This run uses the IHP SG13G2 PDK with a modified .lib file. The gates' delay, capacitance and power values were changed, so the results differ from those of the original IHP SG13G2. The other PDK files (.lef, .gds, wire RC) are unchanged.

[src/rtl/interleaver_pkg.sv]
// Shared definitions for the ping-pong 802.11a interleaver: RATE codes,
// the per-rate symbol geometry lookup and the default bank depth.
package interleaver_pkg;

  localparam int NCBPS_MAX_DEFAULT = 288;

  localparam logic [3:0] RATE_6M  = 4'b1101;
  localparam logic [3:0] RATE_9M  = 4'b1111;
  localparam logic [3:0] RATE_12M = 4'b0101;
  localparam logic [3:0] RATE_18M = 4'b0111;
  localparam logic [3:0] RATE_24M = 4'b1001;
  localparam logic [3:0] RATE_36M = 4'b1011;
  localparam logic [3:0] RATE_48M = 4'b0001;
  localparam logic [3:0] RATE_54M = 4'b0011;

  // Symbol geometry: coded bits per symbol, that value divided by 16, and s
  typedef struct packed {
    logic [8:0] n;
    logic [4:0] n16;
    logic [1:0] s;
  } rate_cfg_t;

  // Unknown codes fall back to the 6 Mbit/s geometry
  function automatic rate_cfg_t rate_to_ncbps(input logic [3:0] rate);
    rate_cfg_t cfg;
    case (rate)
      RATE_12M, RATE_18M: cfg = '{n: 9'd96,  n16: 5'd6,  s: 2'd1};
      RATE_24M, RATE_36M: cfg = '{n: 9'd192, n16: 5'd12, s: 2'd2};
      RATE_48M, RATE_54M: cfg = '{n: 9'd288, n16: 5'd18, s: 2'd3};
      RATE_6M, RATE_9M:   cfg = '{n: 9'd48,  n16: 5'd3,  s: 2'd1};
      default:            cfg = '{n: 9'd48,  n16: 5'd3,  s: 2'd1};
    endcase
    return cfg;
  endfunction

endpackage

[src/rtl/interleaver_perm.sv]
// Combinational 802.11a interleaver permutation k -> P(k).
// Because i is built as (N/16)*(k mod 16) + floor(k/16) with floor(k/16) < N/16,
// floor(16*i/N) is exactly k mod 16, so no divider by N is needed. The only
// remaining division is by the constant s (1, 2 or 3).
module interleaver_perm
  import interleaver_pkg::*;
#(
  parameter int AW = 9
) (
  input  logic [AW-1:0] k_i,
  input  logic [AW-1:0] n_i,
  input  logic [4:0]    n16_i,
  input  logic [1:0]    s_i,
  output logic [AW-1:0] p_o
);

  logic [AW-1:0] kmod;
  logic [AW-1:0] kdiv;
  logic [AW-1:0] n16;
  logic [AW-1:0] i_val;
  logic [AW:0]   t_val;
  logic [1:0]    i_rem;
  logic [1:0]    t_rem;

  // Remainder modulo s for s in {1,2,3}
  function automatic logic [1:0] mod_s(input logic [AW:0] v, input logic [1:0] s);
    logic [AW:0] r;
    case (s)
      2'd2:    r = {{AW{1'b0}}, v[0]};
      2'd3:    r = v % (AW+1)'(3);
      default: r = '0;
    endcase
    return r[1:0];
  endfunction

  // First and second permutation steps, j = i - (i mod s) + ((i + N - k mod 16) mod s)
  always_comb begin
    kmod  = {{(AW-4){1'b0}}, k_i[3:0]};
    kdiv  = k_i >> 4;
    n16   = {{(AW-5){1'b0}}, n16_i};
    i_val = n16 * kmod + kdiv;
    t_val = {1'b0, i_val} + {1'b0, n_i} - {1'b0, kmod};
    i_rem = mod_s({1'b0, i_val}, s_i);
    t_rem = mod_s(t_val, s_i);
    p_o   = i_val - {{(AW-2){1'b0}}, i_rem} + {{(AW-2){1'b0}}, t_rem};
  end

endmodule

[src/rtl/interleaver_pp.sv]
// Ping-pong 802.11a bit interleaver. One bank is filled (permuted write)
// while the other is read out sequentially, so samples stream at one per clock.
// Optional deinterleave mode is compiled in with INTERLEAVER_DEINT_EN: the
// Deint input selects sequential write plus permuted read for that symbol.
module interleaver_pp
  import interleaver_pkg::*;
#(
  parameter int W         = 1,
  parameter int NCBPS_MAX = NCBPS_MAX_DEFAULT,
  parameter int AW        = 9
) (
  input  logic         Clk,
  input  logic         Reset,
  input  logic         Start,
  input  logic [W-1:0] x,
  input  logic [3:0]   Rate,
`ifdef INTERLEAVER_DEINT_EN
  input  logic         Deint,
`endif
  output logic [W-1:0] y,
  output logic         Valid,
  output logic         Sym_First,
  output logic [8:0]   Ncbps
);

  localparam int DEPTH = 2 * NCBPS_MAX;

  rate_cfg_t       rate_cfg;
  logic [1:0][8:0] bank_n_q, bank_n_d;
  logic [1:0][4:0] bank_n16_q, bank_n16_d;
  logic [1:0][1:0] bank_s_q, bank_s_d;
  logic [1:0]      full_q, full_d;
  logic [AW-1:0]   wr_cnt_q, wr_cnt_d;
  logic [AW-1:0]   rd_cnt_q, rd_cnt_d;
  logic            wr_bank_q, wr_bank_d;
  logic            rd_bank_q, rd_bank_d;
`ifdef INTERLEAVER_DEINT_EN
  logic [1:0]      bank_deint_q, bank_deint_d;
  logic            wr_deint;
  logic            rd_deint;
  logic [AW-1:0]   perm_rd;
`endif
  logic [8:0]      wr_n;
  logic [4:0]      wr_n16;
  logic [1:0]      wr_s;
  logic [8:0]      rd_n;
  logic            rd_go;
  logic [AW-1:0]   perm_wr;
  logic [AW-1:0]   wr_addr;
  logic [AW-1:0]   rd_addr;
  logic [W-1:0]    mem_q [DEPTH];
  logic [W-1:0]    rd_data_p1;
  logic            vld_p1;
  logic            first_p1;
  logic [8:0]      ncbps_p1;

  // Flat RAM index: bank 1 sits above bank 0
  function automatic logic [AW:0] bank_index(input logic bank, input logic [AW-1:0] addr);
    return bank ? (AW+1)'(NCBPS_MAX) + {1'b0, addr} : {1'b0, addr};
  endfunction

  // Write-side geometry: live Rate on the first sample, latched value afterwards
  always_comb begin
    rate_cfg = rate_to_ncbps(Rate);
    if (wr_cnt_q == '0) begin
      wr_n   = rate_cfg.n;
      wr_n16 = rate_cfg.n16;
      wr_s   = rate_cfg.s;
    end else begin
      wr_n   = bank_n_q[wr_bank_q];
      wr_n16 = bank_n16_q[wr_bank_q];
      wr_s   = bank_s_q[wr_bank_q];
    end
  end

  assign rd_n  = bank_n_q[rd_bank_q];
  assign rd_go = full_q[rd_bank_q];

  interleaver_perm #(.AW(AW)) u_perm_wr (
    .k_i   (wr_cnt_q),
    .n_i   (AW'(wr_n)),
    .n16_i (wr_n16),
    .s_i   (wr_s),
    .p_o   (perm_wr)
  );

`ifdef INTERLEAVER_DEINT_EN
  assign wr_deint = (wr_cnt_q == '0) ? Deint : bank_deint_q[wr_bank_q];
  assign rd_deint = bank_deint_q[rd_bank_q];

  interleaver_perm #(.AW(AW)) u_perm_rd (
    .k_i   (rd_cnt_q),
    .n_i   (AW'(rd_n)),
    .n16_i (bank_n16_q[rd_bank_q]),
    .s_i   (bank_s_q[rd_bank_q]),
    .p_o   (perm_rd)
  );

  assign wr_addr = wr_deint ? wr_cnt_q : perm_wr;
  assign rd_addr = rd_deint ? perm_rd : rd_cnt_q;
`else
  assign wr_addr = perm_wr;
  assign rd_addr = rd_cnt_q;
`endif

  // Counter, bank-select and full-flag next state for both sides
  always_comb begin
    wr_cnt_d   = wr_cnt_q;
    wr_bank_d  = wr_bank_q;
    rd_cnt_d   = rd_cnt_q;
    rd_bank_d  = rd_bank_q;
    full_d     = full_q;
    bank_n_d   = bank_n_q;
    bank_n16_d = bank_n16_q;
    bank_s_d   = bank_s_q;
`ifdef INTERLEAVER_DEINT_EN
    bank_deint_d = bank_deint_q;
`endif
    if (Start) begin
      if (wr_cnt_q == '0) begin
        bank_n_d[wr_bank_q]   = wr_n;
        bank_n16_d[wr_bank_q] = wr_n16;
        bank_s_d[wr_bank_q]   = wr_s;
`ifdef INTERLEAVER_DEINT_EN
        bank_deint_d[wr_bank_q] = wr_deint;
`endif
      end
      if (wr_cnt_q == AW'(wr_n - 9'd1)) begin
        full_d[wr_bank_q] = 1'b1;
        wr_cnt_d          = '0;
        wr_bank_d         = ~wr_bank_q;
      end else begin
        wr_cnt_d = wr_cnt_q + 1'b1;
      end
    end
    if (rd_go) begin
      if (rd_cnt_q == AW'(rd_n - 9'd1)) begin
        full_d[rd_bank_q] = 1'b0;
        rd_cnt_d          = '0;
        rd_bank_d         = ~rd_bank_q;
      end else begin
        rd_cnt_d = rd_cnt_q + 1'b1;
      end
    end
  end

  // Control state register
  always_ff @(posedge Clk or negedge Reset) begin
    if (!Reset) begin
      wr_cnt_q   <= '0;
      wr_bank_q  <= 1'b0;
      rd_cnt_q   <= '0;
      rd_bank_q  <= 1'b0;
      full_q     <= '0;
      bank_n_q   <= '0;
      bank_n16_q <= '0;
      bank_s_q   <= '0;
`ifdef INTERLEAVER_DEINT_EN
      bank_deint_q <= '0;
`endif
    end else begin
      wr_cnt_q   <= wr_cnt_d;
      wr_bank_q  <= wr_bank_d;
      rd_cnt_q   <= rd_cnt_d;
      rd_bank_q  <= rd_bank_d;
      full_q     <= full_d;
      bank_n_q   <= bank_n_d;
      bank_n16_q <= bank_n16_d;
      bank_s_q   <= bank_s_d;
`ifdef INTERLEAVER_DEINT_EN
      bank_deint_q <= bank_deint_d;
`endif
    end
  end

  // Sample RAM write port
  always_ff @(posedge Clk) begin
    if (Start) mem_q[bank_index(wr_bank_q, wr_addr)] <= x;
  end

  // ---- stage p1: registered RAM read ----
  // RAM read data (not reset, contents are don't-care until valid)
  always_ff @(posedge Clk) begin
    rd_data_p1 <= mem_q[bank_index(rd_bank_q, rd_addr)];
  end

  // Read-side valid, first-sample flag and symbol size travelling with the data
  always_ff @(posedge Clk or negedge Reset) begin
    if (!Reset) begin
      vld_p1   <= 1'b0;
      first_p1 <= 1'b0;
      ncbps_p1 <= '0;
    end else begin
      vld_p1   <= rd_go;
      first_p1 <= rd_go && (rd_cnt_q == '0);
      if (rd_go) ncbps_p1 <= rd_n;
    end
  end

  // ---- stage p2: output register ----
  // Output register; Ncbps holds the size of the most recent symbol
  always_ff @(posedge Clk or negedge Reset) begin
    if (!Reset) begin
      y         <= '0;
      Valid     <= 1'b0;
      Sym_First <= 1'b0;
      Ncbps     <= '0;
    end else begin
      y         <= vld_p1 ? rd_data_p1 : '0;
      Valid     <= vld_p1;
      Sym_First <= first_p1;
      if (vld_p1) Ncbps <= ncbps_p1;
    end
  end

endmodule
[config.mk]
export PLATFORM = ihp-sg13g2
export DESIGN_NAME = interleaver_pp
export DESIGN_NICKNAME = d
export VERILOG_FILES = /design/src/rtl/interleaver_pkg.sv /design/src/rtl/interleaver_perm.sv /design/src/rtl/interleaver_pp.sv
export SDC_FILE = /design/constraint.sdc
export NUM_CORES = 1
export LEC_CHECK = 0
export BUFFER_PORTS_ARGS = -buffer_cell sg13g2_buf_2
export CORE_UTILIZATION = 64
export DETAILED_ROUTE_END_ITERATION = 10
export GPL_ROUTABILITY_DRIVEN = 0
export LIB_FILES = /design/modified/sg13g2_stdcell_typ_1p20V_25C.lib
export PLACE_DENSITY = 0.91
export SLEW_MARGIN = 20
export SYNTH_ARGS = -nofsm -noshare
export SYNTH_HDL_FRONTEND = slang
export SYNTH_SLANG_ARGS = --single-unit
[constraint.sdc]
create_clock -name Clk -period 10.43 [get_ports Clk]
set_input_delay 1.043 -clock Clk [delete_from_list [all_inputs] [get_ports Clk]]
set_output_delay 1.043 -clock Clk [all_outputs]
set_load 0.01 [all_outputs]
[ihp-sg13g2_excerpts/config.mk]
# From ihp-sg13g2/config.mk (excerpt)
# The design's config.mk overrides what is set with ?=.
export DONT_USE_CELLS += \
sg13g2_lgcp_1 \
sg13g2_sighold \
sg13g2_slgcp_1 \
sg13g2_dfrbp_2
export IO_PLACER_V ?= Metal2
export IO_PLACER_H ?= Metal3
export CORE_MARGIN ?= 17.5
export PLACE_DENSITY ?= 0.65
export MIN_ROUTING_LAYER    ?= Metal2
export MAX_ROUTING_LAYER    ?= Metal5
[ihp-sg13g2_excerpts/tech.lef]
# From ihp-sg13g2/lef/sg13g2_tech.lef (excerpt)
LAYER Metal2
  TYPE ROUTING ;
  DIRECTION VERTICAL ;
  PITCH 0.48 ;
  WIDTH 0.20 ;
END Metal2
LAYER Metal3
  TYPE ROUTING ;
  DIRECTION HORIZONTAL ;
  PITCH 0.42 ;
  WIDTH 0.20 ;
END Metal3
LAYER Metal4
  TYPE ROUTING ;
  DIRECTION VERTICAL ;
  PITCH 0.48 ;
  WIDTH 0.20 ;
END Metal4
LAYER Metal5
  TYPE ROUTING ;
  DIRECTION HORIZONTAL ;
  PITCH 0.42 ;
  WIDTH 0.20 ;
END Metal5
# From ihp-sg13g2/lef/sg13g2_stdcell.lef (excerpt)
SITE CoreSite
  CLASS CORE ;
  SIZE 0.48 BY 3.78 ;
END CoreSite
[ihp-sg13g2_excerpts/setRC.tcl]
# From ihp-sg13g2/setRC.tcl (excerpt)
# Resistance in kohm and capacitance in pF, per um of wire. Final timing uses extracted values instead.
set_layer_rc -layer Metal2 -resistance 2.53519E-03 -capacitance 1.69121E-04
set_layer_rc -layer Metal3 -resistance 1.54329E-03 -capacitance 1.82832E-04
set_layer_rc -layer Metal4 -resistance 6.31424E-04 -capacitance 1.66454E-04
set_layer_rc -layer Metal5 -resistance 6.84051E-04 -capacitance 8.57431E-05
set_wire_rc -signal -resistance 2.07259E-03 -capacitance 1.73072E-04
set_wire_rc -clock -resistance 2.48603E-03 -capacitance 1.44812E-04
[ihp-sg13g2_excerpts/modified/cells.lib]
/* modified .lib (not the original values) */
/* An excerpt, not the whole library; the values are the modified ones that the flow read. Cells:
   for some kinds of gate, the type with the most total area after synthesis of the first run. Some
   cells of the worst setup path after layout of the first run are included. Some of that path's
   arcs have their delay table, with only the index points near the path's slews and loads. Where
   several tables fit an arc's edges, the slowest sets its delay; tables that set no delay on this
   path are left out. Further tables are examples, with their first few index points only. Other
   cells, attributes and tables are omitted. */
/* /design/modified/sg13g2_stdcell_typ_1p20V_25C.lib (modified) */
library (sg13g2_stdcell_typ_1p20V_25C) {
  delay_model : table_lookup;
  capacitive_load_unit (1,pf);
  leakage_power_unit : "1pW";
  time_unit : "1ns";
  voltage_unit : "1V";
  nom_voltage : 1.2;
  power_lut_template (POWER_7x7ds1) {
    variable_1 : input_transition_time;
    variable_2 : total_output_net_capacitance;
  }
  lu_table_template (TIMING_DELAY_7x7ds1) {
    variable_1 : input_net_transition;
    variable_2 : total_output_net_capacitance;
  }
  power_lut_template (passive_POWER_7x1ds1) {
    variable_1 : input_transition_time;
  }
  cell (sg13g2_a21oi_1) {
    area : 9.072;
    pin (Y) {
      direction : "output";
      function : "!((A1*A2)+B1)";
      max_capacitance : 0.3;
      timing () {
        related_pin : "A2";
        timing_sense : negative_unate;
        timing_type : combinational;
        cell_rise (TIMING_DELAY_7x7ds1) {
          index_1 ("0.0186, 0.0966, 0.174, 0.3294");
          index_2 ("0.001, 0.0234, 0.039");
          values ( \
            "0.0697808, 0.236793, 0.351533", \
            "0.105568, 0.278939, 0.393859", \
            "0.127173, 0.314295, 0.43032", \
            "0.155397, 0.376627, 0.500159" \
          );
        }
      }
    }
    pin (A1) {
      direction : "input";
      capacitance : 0.00235086;
    }
    pin (A2) {
      direction : "input";
      capacitance : 0.0023786;
    }
    pin (B1) {
      direction : "input";
      capacitance : 0.00224507;
    }
  }
  cell (sg13g2_a22oi_1) {
    area : 10.8486;
    cell_leakage_power : 162.472;
    pin (Y) {
      direction : "output";
      function : "!((A1*A2)+(B1*B2))";
      max_capacitance : 0.3;
    }
    pin (A1) {
      direction : "input";
      capacitance : 0.00242082;
    }
    pin (A2) {
      direction : "input";
      capacitance : 0.00241464;
    }
    pin (B1) {
      direction : "input";
      capacitance : 0.00236954;
    }
    pin (B2) {
      direction : "input";
      capacitance : 0.002352;
    }
  }
  cell (sg13g2_and2_1) {
    area : 9.072;
    cell_leakage_power : 294.485;
    pin (X) {
      direction : "output";
      function : "(A*B)";
      max_capacitance : 0.3;
      timing () {
        related_pin : "A";
        timing_sense : positive_unate;
        timing_type : combinational;
        cell_rise (TIMING_DELAY_7x7ds1) {
          index_1 ("0.0186, 0.0966, 0.174");
          index_2 ("0.001, 0.0234, 0.039");
          values ( \
            "0.0702754, 0.143187, 0.189512", \
            "0.104396, 0.17834, 0.224584", \
            "0.126788, 0.201607, 0.248091" \
          );
        }
      }
    }
    pin (A) {
      direction : "input";
      capacitance : 0.00254256;
    }
    pin (B) {
      direction : "input";
      capacitance : 0.00253612;
    }
  }
  cell (sg13g2_buf_1) {
    area : 7.2576;
    cell_leakage_power : 122.452;
    pin (X) {
      direction : "output";
      function : "A";
      max_capacitance : 0.3;
    }
    pin (A) {
      direction : "input";
      capacitance : 0.00178808;
    }
  }
  cell (sg13g2_buf_2) {
    area : 9.072;
    pin (X) {
      direction : "output";
      function : "A";
      max_capacitance : 0.6;
      timing () {
        related_pin : "A";
        timing_sense : positive_unate;
        timing_type : combinational;
        cell_rise (TIMING_DELAY_7x7ds1) {
          index_1 ("0.0966, 0.174, 0.3294");
          index_2 ("0.001, 0.0468");
          values ( \
            "0.143068, 0.252026", \
            "0.180131, 0.291356", \
            "0.233772, 0.351467" \
          );
        }
      }
    }
    pin (A) {
      direction : "input";
      capacitance : 0.00206922;
    }
  }
  cell (sg13g2_dfrbpq_1) {
    area : 48.9888;
    cell_leakage_power : 551.357;
    pin (Q) {
      direction : "output";
      function : "IQ";
      max_capacitance : 0.3;
      timing () {
        related_pin : "CLK";
        timing_sense : non_unate;
        timing_type : rising_edge;
        cell_rise (TIMING_DELAY_7x7ds1) {
          index_1 ("0.0186, 0.0966, 0.174");
          index_2 ("0.039, 0.0648");
          values ( \
            "0.421146, 0.53542", \
            "0.481983, 0.595687", \
            "0.522587, 0.636273" \
          );
        }
      }
    }
    pin (CLK) {
      direction : "input";
      capacitance : 0.00249271;
      internal_power () {
        rise_power (passive_POWER_7x1ds1) {
          index_1 ("0.0186, 0.0966, 0.174");
          values ( \
            "0.013698, 0.013219, 0.0132518" \
          );
        }
      }
    }
    pin (D) {
      direction : "input";
      capacitance : 0.00127766;
    }
    pin (RESET_B) {
      direction : "input";
      capacitance : 0.00457799;
    }
    ff (IQ,IQN) {
      clear : "RESET_B'";
      clocked_on : "CLK";
      next_state : "D";
    }
  }
  cell (sg13g2_inv_1) {
    area : 5.4432;
    cell_leakage_power : 134.827;
    pin (Y) {
      direction : "output";
      function : "!(A)";
      max_capacitance : 0.3;
      timing () {
        related_pin : "A";
        timing_sense : negative_unate;
        timing_type : combinational;
        cell_rise (TIMING_DELAY_7x7ds1) {
          index_1 ("0.0186, 0.0966, 0.174");
          index_2 ("0.001, 0.0234, 0.039");
          values ( \
            "0.0292019, 0.120554, 0.181955", \
            "0.0565634, 0.180878, 0.244726", \
            "0.0702322, 0.228663, 0.299957" \
          );
        }
      }
    }
    pin (A) {
      direction : "input";
      capacitance : 0.00203589;
    }
  }
  cell (sg13g2_mux2_1) {
    area : 18.144;
    cell_leakage_power : 327.631;
    pin (X) {
      direction : "output";
      function : "(!S*A0)+(S*A1)";
      max_capacitance : 0.3;
      timing () {
        related_pin : "S";
        timing_sense : negative_unate;
        timing_type : combinational;
        when : "(A0 * !A1)";
        cell_fall (TIMING_DELAY_7x7ds1) {
          index_1 ("0.0966, 0.174, 0.3294");
          index_2 ("0.001, 0.0234, 0.039");
          values ( \
            "0.252828, 0.349856, 0.403142", \
            "0.284101, 0.380955, 0.43446", \
            "0.32896, 0.425952, 0.47931" \
          );
        }
      }
      internal_power () {
        related_pin : "S";
        rise_power (POWER_7x7ds1) {
          index_1 ("0.0186, 0.0966, 0.174");
          index_2 ("0.001, 0.0234, 0.039");
          values ( \
            "0.0116183, 0.0121054, 0.0121406", \
            "0.0115014, 0.0119638, 0.0120386", \
            "0.0114614, 0.0118333, 0.0119121" \
          );
        }
      }
    }
    pin (A0) {
      direction : "input";
      capacitance : 0.00266933;
    }
    pin (A1) {
      direction : "input";
      capacitance : 0.00276923;
    }
    pin (S) {
      direction : "input";
      capacitance : 0.0048483;
    }
  }
  cell (sg13g2_nand2_1) {
    area : 7.2576;
    cell_leakage_power : 83.683;
    pin (Y) {
      direction : "output";
      function : "!(A*B)";
      max_capacitance : 0.3;
    }
    pin (A) {
      direction : "input";
      capacitance : 0.00294365;
    }
    pin (B) {
      direction : "input";
      capacitance : 0.00303768;
    }
  }
  cell (sg13g2_nand3b_1) {
    area : 12.7008;
    pin (Y) {
      direction : "output";
      function : "!(!A_N*B*C)";
      max_capacitance : 0.3;
      timing () {
        related_pin : "C";
        timing_sense : negative_unate;
        timing_type : combinational;
        cell_rise (TIMING_DELAY_7x7ds1) {
          index_1 ("0.0186, 0.0966, 0.174");
          index_2 ("0.001, 0.0234");
          values ( \
            "0.0475795, 0.145143", \
            "0.0938116, 0.211169", \
            "0.12057, 0.264969" \
          );
        }
      }
    }
    pin (A_N) {
      direction : "input";
      capacitance : 0.00226701;
    }
    pin (B) {
      direction : "input";
      capacitance : 0.00303255;
    }
    pin (C) {
      direction : "input";
      capacitance : 0.00304964;
    }
  }
  cell (sg13g2_nor2_1) {
    area : 7.2576;
    cell_leakage_power : 111.947;
    pin (Y) {
      direction : "output";
      function : "!(A+B)";
      max_capacitance : 0.3;
      timing () {
        related_pin : "B";
        timing_sense : negative_unate;
        timing_type : combinational;
        cell_rise (TIMING_DELAY_7x7ds1) {
          index_1 ("0.174, 0.3294");
          index_2 ("0.001, 0.0234, 0.039, 0.0648, 0.108, 0.18");
          values ( \
            "0.0706742, 0.236449, 0.327929, 0.476635, 0.725244, 1.14", \
            "0.0875366, 0.294866, 0.395804, 0.54924, 0.798443, 1.21217" \
          );
        }
      }
      internal_power () {
        related_pin : "B";
        rise_power (POWER_7x7ds1) {
          index_1 ("0.0186, 0.0966, 0.174");
          index_2 ("0.001, 0.0234, 0.039");
          values ( \
            "0.00264085, 0.00313479, 0.00313775", \
            "0.00254223, 0.00283533, 0.00287733", \
            "0.0027244, 0.00280918, 0.00283169" \
          );
        }
      }
    }
    pin (A) {
      direction : "input";
      capacitance : 0.00307109;
    }
    pin (B) {
      direction : "input";
      capacitance : 0.00294825;
    }
  }
  cell (sg13g2_o21ai_1) {
    area : 9.072;
    cell_leakage_power : 177.296;
    pin (Y) {
      direction : "output";
      function : "!((A1+A2)*B1)";
      max_capacitance : 0.3;
      timing () {
        related_pin : "A1";
        timing_sense : negative_unate;
        timing_type : combinational;
        cell_rise (TIMING_DELAY_7x7ds1) {
          index_1 ("0.0186, 0.0966, 0.174, 0.3294");
          index_2 ("0.001, 0.0234");
          values ( \
            "0.0862255, 0.288479", \
            "0.122999, 0.330281", \
            "0.14691, 0.366057", \
            "0.180832, 0.431532" \
          );
        }
      }
    }
    pin (A1) {
      direction : "input";
      capacitance : 0.00236009;
    }
    pin (A2) {
      direction : "input";
      capacitance : 0.00233842;
    }
    pin (B1) {
      direction : "input";
      capacitance : 0.00224674;
    }
  }
  cell (sg13g2_or2_1) {
    area : 9.072;
    cell_leakage_power : 240.131;
    pin (X) {
      direction : "output";
      function : "(A+B)";
      max_capacitance : 0.3;
      timing () {
        related_pin : "A";
        timing_sense : positive_unate;
        timing_type : combinational;
        cell_rise (TIMING_DELAY_7x7ds1) {
          index_1 ("0.0186, 0.0966, 0.174");
          index_2 ("0.001, 0.0234, 0.039");
          values ( \
            "0.079477, 0.172501, 0.233741", \
            "0.131878, 0.225639, 0.286955", \
            "0.165671, 0.260658, 0.321916" \
          );
        }
      }
    }
    pin (A) {
      direction : "input";
      capacitance : 0.00195031;
    }
    pin (B) {
      direction : "input";
      capacitance : 0.00181472;
    }
  }
  cell (sg13g2_tiehi) {
    area : 7.2576;
    cell_leakage_power : 81.8732;
    pin (L_HI) {
      direction : "output";
      function : "1";
    }
  }
  cell (sg13g2_xnor2_1) {
    area : 14.5152;
    cell_leakage_power : 358.371;
    pin (Y) {
      direction : "output";
      function : "!(A^B)";
      max_capacitance : 0.3;
      timing () {
        related_pin : "B";
        timing_sense : positive_unate;
        timing_type : combinational;
        when : "A";
        cell_fall (TIMING_DELAY_7x7ds1) {
          index_1 ("0.174, 0.3294, 0.6408");
          index_2 ("0.001, 0.0234");
          values ( \
            "0.127243, 0.223959", \
            "0.157646, 0.257054", \
            "0.198818, 0.302316" \
          );
        }
      }
    }
    pin (A) {
      direction : "input";
      capacitance : 0.00382282;
    }
    pin (B) {
      direction : "input";
      capacitance : 0.00346005;
    }
  }
}
(results with the modified .lib)
-- Use of the excerpt's cells after synthesis of the first run
- instances and area (cell ; number ; total area (sq um)):
    dfrbpq_1 ; 654 ; 32038.7
    mux2_1 ; 700 ; 12700.8
    nor2_1 ; 445 ; 3229.6
    nand2_1 ; 291 ; 2112.0
    buf_1 ; 260 ; 1887.0
    a22oi_1 ; 112 ; 1215.0
    xnor2_1 ; 77 ; 1117.7
    a21oi_1 ; 119 ; 1079.6
    buf_2 ; 110 ; 997.9
    o21ai_1 ; 104 ; 943.5
    and2_1 ; 76 ; 689.5
    or2_1 ; 32 ; 290.3
    inv_1 ; 30 ; 163.3
    nand3b_1 ; 11 ; 139.7
    tiehi ; 1 ; 7.3
    other types (25) ; 799 ; 13620.7
    total ; 3821 ; 72232.5

-- Worst setup path after layout of the first run, arc by arc
Extracted parasitics: loads include the wires, and delays are computed at the effective capacitance, not at the whole load.
- kind: flip-flop to flip-flop
- launch clock arrival: 0.5236 ns
- arc by arc (cell ; pins ; edge in and out ; input wire delay (ns) ; input transition (ns) ; load capacitance (pF) ; arc delay (ns) ; arrival at the output (ns)):
    dfrbpq_1 ; CLK->Q ; rise->rise ; 0.0000 ; 0.0366 ; 0.0455 ; 0.4634 ; 0.9870
    buf_2 ; A->X ; rise->rise ; 0.0004 ; 0.3003 ; 0.0333 ; 0.3054 ; 1.2928
    mux2_1 ; S->X ; rise->fall ; 0.0006 ; 0.1270 ; 0.0288 ; 0.3806 ; 1.6741
    buf_1 ; A->X ; fall->fall ; 0.0002 ; 0.1570 ; 0.0334 ; 0.2768 ; 1.9511
    a221oi_1 ; A2->Y ; fall->rise ; 0.0007 ; 0.1681 ; 0.0112 ; 0.3308 ; 2.2825
    nor2_1 ; A->Y ; rise->fall ; 0.0000 ; 0.2723 ; 0.0041 ; 0.0952 ; 2.3777
    nand3b_1 ; C->Y ; fall->rise ; 0.0000 ; 0.0654 ; 0.0084 ; 0.1115 ; 2.4892
    nand4_1 ; C->Y ; rise->fall ; 0.0001 ; 0.1230 ; 0.0098 ; 0.2772 ; 2.7666
    xnor2_1 ; B->Y ; fall->fall ; 0.0001 ; 0.2271 ; 0.0116 ; 0.1835 ; 2.9502
    o21ai_1 ; A1->Y ; fall->rise ; 0.0001 ; 0.1008 ; 0.0222 ; 0.3206 ; 3.2710
    nand3_1 ; B->Y ; rise->fall ; 0.0002 ; 0.3417 ; 0.0040 ; 0.2205 ; 3.4917
    a21oi_1 ; A2->Y ; fall->rise ; 0.0000 ; 0.1496 ; 0.0097 ; 0.1912 ; 3.6830
    (+13 left out) ; -- ; -- ; -- ; -- ; -- ; -- ; --
    a221oi_1 ; B2->Y ; fall->rise ; 0.0000 ; 0.1054 ; 0.0216 ; 0.4115 ; 6.9519
    buf_1 ; A->X ; rise->rise ; 0.0004 ; 0.4123 ; 0.0059 ; 0.2431 ; 7.1954
    nor2b_1 ; A->Y ; rise->fall ; 0.0001 ; 0.0705 ; 0.0032 ; 0.0428 ; 7.2382
    a221oi_1 ; A2->Y ; fall->rise ; 0.0000 ; 0.0272 ; 0.0124 ; 0.2836 ; 7.5218
    buf_1 ; A->X ; rise->rise ; 0.0001 ; 0.2850 ; 0.0049 ; 0.2089 ; 7.7308
    a221oi_1 ; B2->Y ; rise->fall ; 0.0001 ; 0.0598 ; 0.0162 ; 0.1683 ; 7.8992
    buf_1 ; A->X ; fall->fall ; 0.0004 ; 0.2237 ; 0.0418 ; 0.3283 ; 8.2278
    nor2_1 ; B->Y ; fall->rise ; 0.0004 ; 0.2073 ; 0.0710 ; 0.5252 ; 8.7535
    nand2_1 ; B->Y ; rise->fall ; 0.0027 ; 0.5906 ; 0.0430 ; 0.6410 ; 9.3972
    buf_1 ; A->X ; fall->fall ; 0.0003 ; 0.4797 ; 0.0547 ; 0.4355 ; 9.8331
    nor2_1 ; B->Y ; fall->rise ; 0.0018 ; 0.2695 ; 0.0116 ; 0.1713 ; 10.0062
    mux2_1 ; S->X ; rise->fall ; 0.0002 ; 0.1483 ; 0.0049 ; 0.2904 ; 10.2968
- arrival: 10.2968 ns
- data required time: 10.7578 ns
- path slack: 0.4610 ns

(results with the modified .lib)
==> run_results.csv, run 1 <==
group,metric,value,unit
critical_path,critPathCaptureType,"flip-flop",
layout,syn_to_final_growth,9.31,%
critical_path,cpMostUsedCell,"buf_1",
logic_synthesis,ys_top_cells_by_count,"mux2_1, dfrbpq_1, nor2_1",
timing,finClkSkew,0.0305,ns
detailed_routing,wl_per_cell,36.3,um
clock_tree,clk_latency,0.55,ns
critical_path,crit_required,10.76,ns
flow_run,maxCapViolCount,0,
floorplan,num_io_pins,20,
floorplan,dieArea,0.138,sq mm
critical_path,r2r_cells,36,
global_routing,grt_antenna_before_repair,0,
critical_path,cp-start-kind,"flip-flop",
detailed_routing,vias,32400,
detailed_routing,metal2Wirelength,77.3,mm
timing,setup_viol,0,
floorplan,coreArea,0.112,sq mm
clock_tree,cts_buffers,99,
global_routing,grt_pass1_wl,237,mm
hold_path,min_path_type,"flip-flop to flip-flop",
detailed_routing,routed_via_density,7.30,
placed_design,dp_hpwl,107,mm
critical_path,startpoint,"wr_bank_q",
run_status,violations,"max-fanout violations",
critical_path,critPathArrivalTime,10.30,ns
timing,worstMarginPinSlew,0.817,ns
detailed_routing,drc,0,
global_routing,grt_pass1_vias,31000,
placed_design,dp_slack,0.251,ns
floorplan,taps,0,
logic_synthesis,ys_seq_area_share,44.4,%
critical_path,reg2reg_to,"mem_q[114]",
timing,period_share,95.6,%
detailed_routing,wl_metal3,63.2,mm
layout,seq_area,0.0320,sq mm
critical_path,crit_type,"flip-flop to flip-flop",
timing,slew_viol_final,0,
layout,fillers,4210,
floorplan,start_util,64.7,%
logic_synthesis,netlist_top_cells_area,"dfrbpq_1, mux2_1, mux4_1, nor2_1, nand2_1",
critical_path,critPathBufInv,9,
placed_design,io_buffers,18,
logic_synthesis,synth_top_area_share,44.4,%
logic_synthesis,synth_top_area_cell,"dfrbpq_1",
detailed_routing,ant_nets,0,
critical_path,max_stage_delay,0.64,ns
logic_synthesis,synth_cells,3821,
detailed_routing,wl_metal4,19.9,mm
layout,design_area,0.0790,sq mm
clock_tree,root_buffer,"buf_16",
logic_synthesis,synth_area,0.0722,sq mm
clock_tree,clkTransAtPathRegs,0.04,ns
detailed_routing,drtPass1Iterations,5,
detailed_routing,wl,161,mm
clock_tree,h-tree-depth,4,
floorplan,fp-row-count,88,
timing,slew_headroom,67.4,%
logic_synthesis,ys_types,40,
critical_path,regToRegSetupSlack,0.46,ns
placed_design,dp_cells,4287,
floorplan,die_x,371,um
timing,setup_ws,0.461,ns
layout,drive_above_1_share,5.21,%
logic_synthesis,synth_flop_cell,"dfrbpq_1",
critical_path,path_delay_family,"buffers and inverters",
logic_synthesis,synthMostInstantiatedCell,"mux2_1",
critical_path,cp.depth,36,
floorplan,fp.dieH,371,um
layout,antenna_cells,0,
global_routing,grt_use_total,14.7,%
global_routing,grt_max_degree,17,
critical_path,crit_fanout,8,
critical_path,r2r-start,"wr_bank_q",
detailed_routing,drt_iter0_markers,3207,
clock_tree,cts.path.max_buffers,3,
layout,fin_cells,4436,
timing,drv_fanout,1,
layout,nets,4431,
critical_path,critPathSlowestCell,"nand2_1",
clock_tree,tritoncts,"done",
placed_design,placed_area,0.0735,sq mm
critical_path,critPathCapture,"mem_q[114]",
logic_synthesis,yosysWarningCount,1,
logic_synthesis,synth_seq_cells,654,
layout,multiInputGateArea,0.0341,sq mm
timing,min_period,9.97,ns
timing,hold_viol,0,
clock_tree,cts_sinks,654,
timing,fmax,0.100,GHz
logic_synthesis,syn_area_per_cell,18.9,sq um
run_status,outcome,"finished, violations left",
global_routing,overflow,0,
layout,postLayoutCoreUtil,70.8,%
clock_tree,cts_hold_buf,0,
[worst register-to-register path: cells and delay by family (launching register included)]
kind / cells / stage delay, ns
buffers and inverters: 9 / 2.75
AND/OR/NAND/NOR: 11 / 2.54
XOR/XNOR: 3 / 0.64
multiplexers: 3 / 0.95
AO/OA/AOI/OAI: 10 / 2.43
flip-flops: 1 / 0.46
[area by class of cell]
type | instances | area share (%)
multi-input combinational | 2605 | 43.2
timing repair buffer | 455 | 4.25
inverter | 31 | 0.216
tie | 577 | 5.30
clock inverter | 1 | 0.00919
sequential | 654 | 40.6
clock buffer | 113 | 6.49
[logic make-up (layout without fill, tap and decap cells)]
family                 after synthesis  after routing  synth area share [%]
XOR/XNOR                           105            105                  2.11
flip-flops                         654            654                  44.4
multiplexers                       827            827                  24.2
buffers and inverters              561            600                  8.52
AND/OR/NAND/NOR                   1241           1241                  14.4
AO/OA/AOI/OAI                      432            432                  6.33
other                                1            577                0.0100
[repair_timing]
| action | 4_1_cts | 5_1_grt |
|---|---|---|
| setup endpoints to repair | 0 | 497 |
| gates resized for setup | 0 | 11 |
| setup buffers | 0 | 35 |
[how the worst min path moves through the flow]
| stage | from | endpoint | slack, ns | cells past startpoint |
|---|---|---|---|---|
| 3_3_place_gp | first_p1 | Sym_First | 0.30 | 0 |
| 6_report | first_p1 | Sym_First | 0.32 | 0 |
| 5_1_grt | first_p1 | Sym_First | 0.33 | 0 |
| 3_5_place_dp | first_p1 | Sym_First | 0.31 | 0 |
| 4_1_cts | first_p1 | Sym_First | 0.32 | 0 |
| 2_1_floorplan | first_p1 | Sym_First | 0.30 | 0 |
[state kept, by name (all words and copies together) (netlist names), 2 cells and up]
signal / cells
Ncbps: 9
bank_n16_q: 10
bank_n_q: 18
bank_s_q: 4
full_q: 2
mem_q: 576
ncbps_p1: 9
rd_addr: 9
wr_cnt_q: 9
[per-layer routing]
layer | GRT usage [%] | share of wire, %
Metal2 | 37.2 | 48
Metal3 | 20.6 | 39
Metal4 | 2.68 | 12
Metal5 | 0.0347 | 0.34
[metrics by stage]
step           TNS, ns  hold WS, ns
2_1_floorplan        0        0.296
3_5_place_dp         0        0.307
3_3_place_gp         0        0.301
5_1_grt          -6.67        0.327
4_1_cts              0        0.322
6_report             0        0.321
[cells in the final DEF, fill, tap and decap left out, types with 40 or more instances in the layout]
cell        n
mux4_1    125
buf_1     424
buf_16    113
nor3_1     71
nor2_1    444
mux2_1    700
nand2_2    40
a21oi_1   119
xnor2_1    77
nand3_1    69
nand2_1   286
a22oi_1   112
a221oi_1   56
nand2b_1   52
tiehi     577
and2_1     76
dfrbpq_1  654
o21ai_1   104
Power of run 1 is not shown: default switching activity piles up to over one toggle a cycle in this logic, so the estimate is an artifact.
==> run 2, diff against run 1 <==
- CORE_UTILIZATION: 64 -> 40
- PLACE_DENSITY: 0.91 -> 0.64
(results with the modified .lib)
==> run 2 against run 1 <==
The run still ends with max-fanout violations unresolved; via count down 12%; fmax up 1.8%; die area up 54%; global-route usage down 6.0 points; flip-flop and latch count unchanged; non-clock buffer count up 2; first-iteration DRC count down 49%; wire length down 9.8%; cell count about the same; sequential share of layout area about the same.
==> run_results.csv, run 2 (synthesized netlist as in run 1, its figures left out) <==
group,metric,value,unit
global_routing,grt_use_total,8.73,%
layout,antenna_cells,0,
timing,slew_headroom,68.2,%
detailed_routing,wl_metal3,64.6,mm
placed_design,io_buffers,18,
critical_path,critPathArrivalTime,10.12,ns
clock_tree,cts_sinks,654,
global_routing,grt_pass1_wl,216,mm
timing,period_share,93.9,%
detailed_routing,routed_via_density,6.43,
critical_path,critPathCaptureType,"flip-flop",
clock_tree,h-tree-depth,4,
timing,hold_viol,0,
clock_tree,cts_buffers,99,
detailed_routing,drtPass1Iterations,5,
layout,syn_to_final_growth,9.34,%
clock_tree,tritoncts,"done",
floorplan,die_x,460,um
timing,finClkSkew,0.0191,ns
floorplan,coreArea,0.180,sq mm
layout,nets,4433,
run_status,violations,"max-fanout violations",
timing,setup_viol,0,
timing,fmax,0.102,GHz
placed_design,dp_hpwl,112,mm
layout,layout_common_cells,"mux2_1, dfrbpq_1, tiehi, nor2_1, buf_1",
critical_path,crit_fanout,8,
critical_path,cpMostUsedCell,"buf_1",
layout,regMostFlops,"mem_q",
timing,slew_viol_final,0,
floorplan,fp-row-count,112,
timing,drv_fanout,1,
critical_path,critPathBufInv,7,
floorplan,fp.dieH,460,um
detailed_routing,metal2Wirelength,74.9,mm
placed_design,dp_slack,0.252,ns
detailed_routing,drc,0,
critical_path,critPathSlowestCell,"a221oi_1",
detailed_routing,wl,145,mm
critical_path,crit_type,"flip-flop to flip-flop",
global_routing,grt_pass1_vias,28900,
global_routing,overflow,0,
detailed_routing,drt_iter0_markers,1636,
floorplan,taps,0,
hold_path,min_path_type,"flip-flop to flip-flop",
layout,drive_above_1_share,5.27,%
timing,setup_ws,0.634,ns
detailed_routing,ant_nets,0,
clock_tree,clkTransAtPathRegs,0.04,ns
critical_path,crit_required,10.76,ns
flow_run,maxCapViolCount,0,
floorplan,start_util,40.2,%
detailed_routing,wl_per_cell,32.7,um
timing,min_period,9.80,ns
layout,layout_commonest_cell,"mux2_1",
global_routing,grt_max_degree,17,
detailed_routing,wl_metal4,5.63,mm
clock_tree,clk_latency,0.54,ns
global_routing,grt_antenna_before_repair,0,
critical_path,cp-start-kind,"flip-flop",
clock_tree,cts.path.max_buffers,3,
detailed_routing,vias,28500,
floorplan,num_io_pins,20,
layout,reg_top3,"mem_q x576, bank_n_q x18, bank_n16_q x10",
floorplan,dieArea,0.212,sq mm
layout,largest_reg_flops,576,
critical_path,path_delay_family,"compound AO/OA/AOI/OAI gates",
timing,worstMarginPinSlew,0.798,ns
clock_tree,root_buffer,"buf_16",
critical_path,max_stage_delay,0.54,ns
run_status,outcome,"finished, violations left",
[run 2: worst paths after layout]
| kind | cells after the start | end | from | slack (ns) |
|---|---|---|---|---|
| hold reg to reg | 0 | Sym_First | first_p1 | 0.31 |
| setup reg to reg | 34 | mem_q[416] | wr_bank_q | 0.63 |
| min in group asynchronous | 1 | wr_cnt_q[1] | Reset | 0.89 |
| max in group asynchronous | 4 | first_p1 | Reset | 8.44 |
| setup / recovery | 34 | mem_q[416] | wr_bank_q | 0.63 |
| hold / removal | 0 | Sym_First | first_p1 | 0.31 |
[run 2: final cells by class]
class / count / area, sq um
Sequential cell: 654 / 32000
Fill cell: 10400 / 101000
Clock inverter: 1 / 7.26
Tie cell: 577 / 4190
Inverter: 31 / 171
Multi-Input combinational cell: 2605 / 34100
Timing Repair Buffer: 457 / 3380
Clock buffer: 113 / 5130
[run 2: what timing repair did]
item / 4_1_cts / 5_1_grt
hold endpoints to repair: 0 / 0
setup buffers: 0 / 22
endpoints found under the setup margin: 0 / 301
hold buffers: 0 / 0
resized for setup: 0 / 8
[run 2: worst register-to-register path: cells and delay by family (launching register included)]
family | cells | stage delay [ns]
XOR/XNOR | 2 | 0.50
AND/OR/NAND/NOR | 10 | 2.31
flip-flops | 1 | 0.30
AO/OA/AOI/OAI | 11 | 3.32
buffers and inverters | 7 | 1.97
multiplexers | 4 | 1.18
[run 2: metrics by stage]
stage | hold slack (ns) | cell area [sq um] | utilization (%) | TNS, ns | cells
6_report | 0.309 | 79000 | 44.0 | 0 | 4438
5_1_grt | 0.274 | 79000 | 44.0 | -0.0259 | 4438
4_1_cts | 0.274 | 78800 | 43.9 | 0 | 4416
3_5_place_dp | 0.303 | 73600 | 41.0 | 0 | 4302
3_3_place_gp | 0.299 | 73600 | 41.0 | 0 | 4302
2_1_floorplan | 0.296 | 76400 | - | 0 | 4397
[run 2: routing by layer]
| layer | up-vias | part of all wire [%] | track usage (%) |
|---|---|---|---|
| Metal5 | - | 0.012 | 0 |
| Metal4 | 4 | 3.9 | 0.406 |
| Metal3 | 675 | 45 | 14.1 |
| Metal2 | 13400 | 52 | 21.0 |
| Metal1 | 14500 | - | - |
Power of run 2 is left out for the same reason.
==> run 3, diff against run 2 <==
- CORE_MARGIN: default -> 25
- SYNTH_HIERARCHICAL: default -> 1
(results with the modified .lib)
==> run 3 against run 2 <==
Count of clock-buffer cells in the layout unchanged; via count increased by 2.2%; clock skew decreased by 0.0022 ns; sequential share of layout area decreased by 0.89 points; non-clock buffer count increased by 155; register-to-register slack improved by 0.097 ns; highest routed layer unchanged; the flow still finishes with violations (max-fanout violations).
==> run_results.csv, run 3 <==
group,metric,value,unit
run_status,outcome,"finished, violations left",
run_status,violations,"max-fanout violations",
global_routing,grt_max_degree,17,
hold_path,min_from,"first_p1",
detailed_routing,routed_via_density,6.20,
global_routing,overflow,0,
floorplan,taps,0,
clock_tree,tritoncts,"done",
global_routing,grt_pass1_vias,29900,
logic_synthesis,synth_flop_cell,"dfrbpq_1",
flow_run,maxCapViolCount,0,
layout,largest_reg_flops,576,
critical_path,crit_required,10.78,ns
timing,finClkSkew,0.0169,ns
logic_synthesis,synth-simple-area-share,15.8,%
detailed_routing,ant_nets,0,
timing,setup_ws,0.730,ns
layout,layout_common_cells,"mux2_1, dfrbpq_1, nand2_1, tiehi, buf_1",
timing,fmax,0.103,GHz
logic_synthesis,synth_top_area_share,45.5,%
floorplan,start_util,40.4,%
timing,setup_viol,0,
timing,worstMarginPinSlew,0.713,ns
placed_design,io_buffers,18,
placed_design,dp_slack,-0.490,ns
critical_path,critPathSlowestCell,"nor4_2",
logic_synthesis,synth_cells,3839,
clock_tree,clk_latency,0.54,ns
logic_synthesis,synth_area,0.0704,sq mm
timing,slew_headroom,71.5,%
floorplan,coreArea,0.174,sq mm
timing,finalSetupTns,0,ns
layout,design_area,0.0808,sq mm
placed_design,placed_area,0.0747,sq mm
critical_path,r2r-start,"wr_cnt_q[1]",
logic_synthesis,synthMostInstantiatedCell,"mux2_1",
clock_tree,h-tree-depth,4,
critical_path,critPathCaptureType,"flip-flop",
timing,slew_viol_final,0,
critical_path,cp-start-kind,"flip-flop",
logic_synthesis,ys_top_cells_by_count,"mux2_1, dfrbpq_1, nand2_1",
placed_design,dp_hpwl,111,mm
logic_synthesis,syn_area_per_cell,18.3,sq um
global_routing,gr-usage-metal4,0.366,%
timing,min_period,9.70,ns
detailed_routing,wl_per_cell,30.9,um
global_routing,metal3_usage,14.3,%
layout,antenna_cells,0,
global_routing,busiest_layer,"Metal2",
detailed_routing,drc,0,
global_routing,grt_pass1_wl,219,mm
clock_tree,cts_buffers,99,
logic_synthesis,synth_seq_cells,654,
timing,drv_fanout,1,
placed_design,dp_cells,4514,
critical_path,crit_type,"flip-flop to flip-flop",
layout,reg_top3,"mem_q x576, bank_n_q x18, bank_n16_q x10",
critical_path,max_stage_delay,0.52,ns
floorplan,die_x,470,um
logic_synthesis,ys_seq_area_share,45.5,%
hold_path,min_path_type,"flip-flop to flip-flop",
logic_synthesis,netlist_top_cells_area,"dfrbpq_1, mux2_1, nand2_1, mux4_1, buf_1",
global_routing,use_metal2,19.1,%
layout,layout_commonest_cell,"mux2_1",
global_routing,grt_use_total,8.35,%
global_routing,grt_antenna_before_repair,0,
logic_synthesis,synth_comb_area_leader,"multiplexers",
critical_path,crit_fanout,8,
critical_path,startpoint,"wr_cnt_q[1]",
layout,drive_above_1_share,6.68,%
floorplan,fp-row-count,110,
layout,fin_cells,4703,
floorplan,fp.dieH,470,um
timing,period_share,93.0,%
clock_tree,cts_sinks,654,
clock_tree,cts.path.max_buffers,3,
detailed_routing,drt_iter0_markers,1647,
critical_path,critPathArrivalTime,10.05,ns
critical_path,regToRegSetupSlack,0.73,ns
floorplan,num_io_pins,20,
logic_synthesis,synth_compound_area_share,6.21,%
logic_synthesis,synth_xor_area_share,2.06,%
timing,hold_viol,0,
layout,nets,4698,
layout,fillers,9998,
layout,regMostFlops,"mem_q",
clock_tree,clkTransAtPathRegs,0.04,ns
detailed_routing,vias,29200,
logic_synthesis,ys_types,41,
detailed_routing,drtPass1Iterations,5,
critical_path,cpMostUsedCell,"buf_1",
layout,syn_to_final_growth,14.7,%
logic_synthesis,synth_top_area_cell,"dfrbpq_1",
clock_tree,root_buffer,"buf_16",
floorplan,dieArea,0.220,sq mm
detailed_routing,wl,145,mm
logic_synthesis,yosysWarningCount,4,
logic_synthesis,synthMuxAreaShare,24.2,%
-- run 3: cell count changes in the layout (fill, tap and decap cells not counted), sizes merged, moves of 9 or more --
cell   delta
nand2   +322
nor2    -208
buf     +155
a22oi    -69
inv      +37
o21ai    +24
a21o     +23
nand3    -19
mux2     -13
nor4     +11
nand4    +10
nor2b    +10
or2      -10
and3      +9
-- run 3: per-layer routing --
layer	vias to the layer above	wire [um]
Metal1	15000	-
Metal2	13400	71400
Metal3	709	68400
Metal4	8	5240
Metal5	-	150
-- run 3: layout make-up --
type / instances / area [sq um] / share of cell area (%)
Tie cell: 577 / 4190 / 5.19
Clock inverter: 1 / 7.26 / 0.00899
Clock buffer: 113 / 5130 / 6.35
Timing Repair Buffer: 612 / 4820 / 5.96
Multi-Input combinational cell: 2678 / 34200 / 42.3
Inverter: 68 / 377 / 0.467
Sequential cell: 654 / 32000 / 39.7
-- run 3: critical path: cells and delay by family, from the launching register on --
family	cells	cell delay, ns
and+or+nand+nor	18	3.88
buffers and inverters	12	2.65
AOI/OAI and AO/OA	9	1.77
muxes	2	0.47
DFF	1	0.39
xor gates and xnor gates	1	0.36
-- run 3: logic make-up (layout without fill, tap and decap cells) --
group | after synthesis | in the layout
compound gates | 409 | 409
simple gates | 1360 | 1360
mux | 809 | 809
buf+inv | 506 | 794
xor+xnor | 100 | 100
other cells | 1 | 577
flops | 654 | 654
-- run 3: per-stage QoR --
step	utilization, %	hold WS (ns)
floorplan	-	0.296
global placement	42.9	0.329
detailed placement	42.9	0.338
CTS	45.8	0.353
global route	46.3	0.369
finish	46.3	0.338
-- run 3: worst paths after layout --
| check | endpoint | cells past startpoint |
|---|---|---|
| worst max-delay path | mem_q[101] | 42 |
| worst min-delay path | Sym_First | 0 |
| worst max register to register | mem_q[101] | 42 |
| worst min register to register | Sym_First | 0 |
| max in group asynchronous | Sym_First | 5 |
| min in group asynchronous | bank_s_q[1] | 1 |
-- run 3: repair_timing --
action	in CTS	in global routing
setup buffers	0	75
hold buffers	0	0
pin swaps	0	35
resized for setup	3	111
setup endpoints to repair	75	576
Power of run 3 is left out for the same reason.
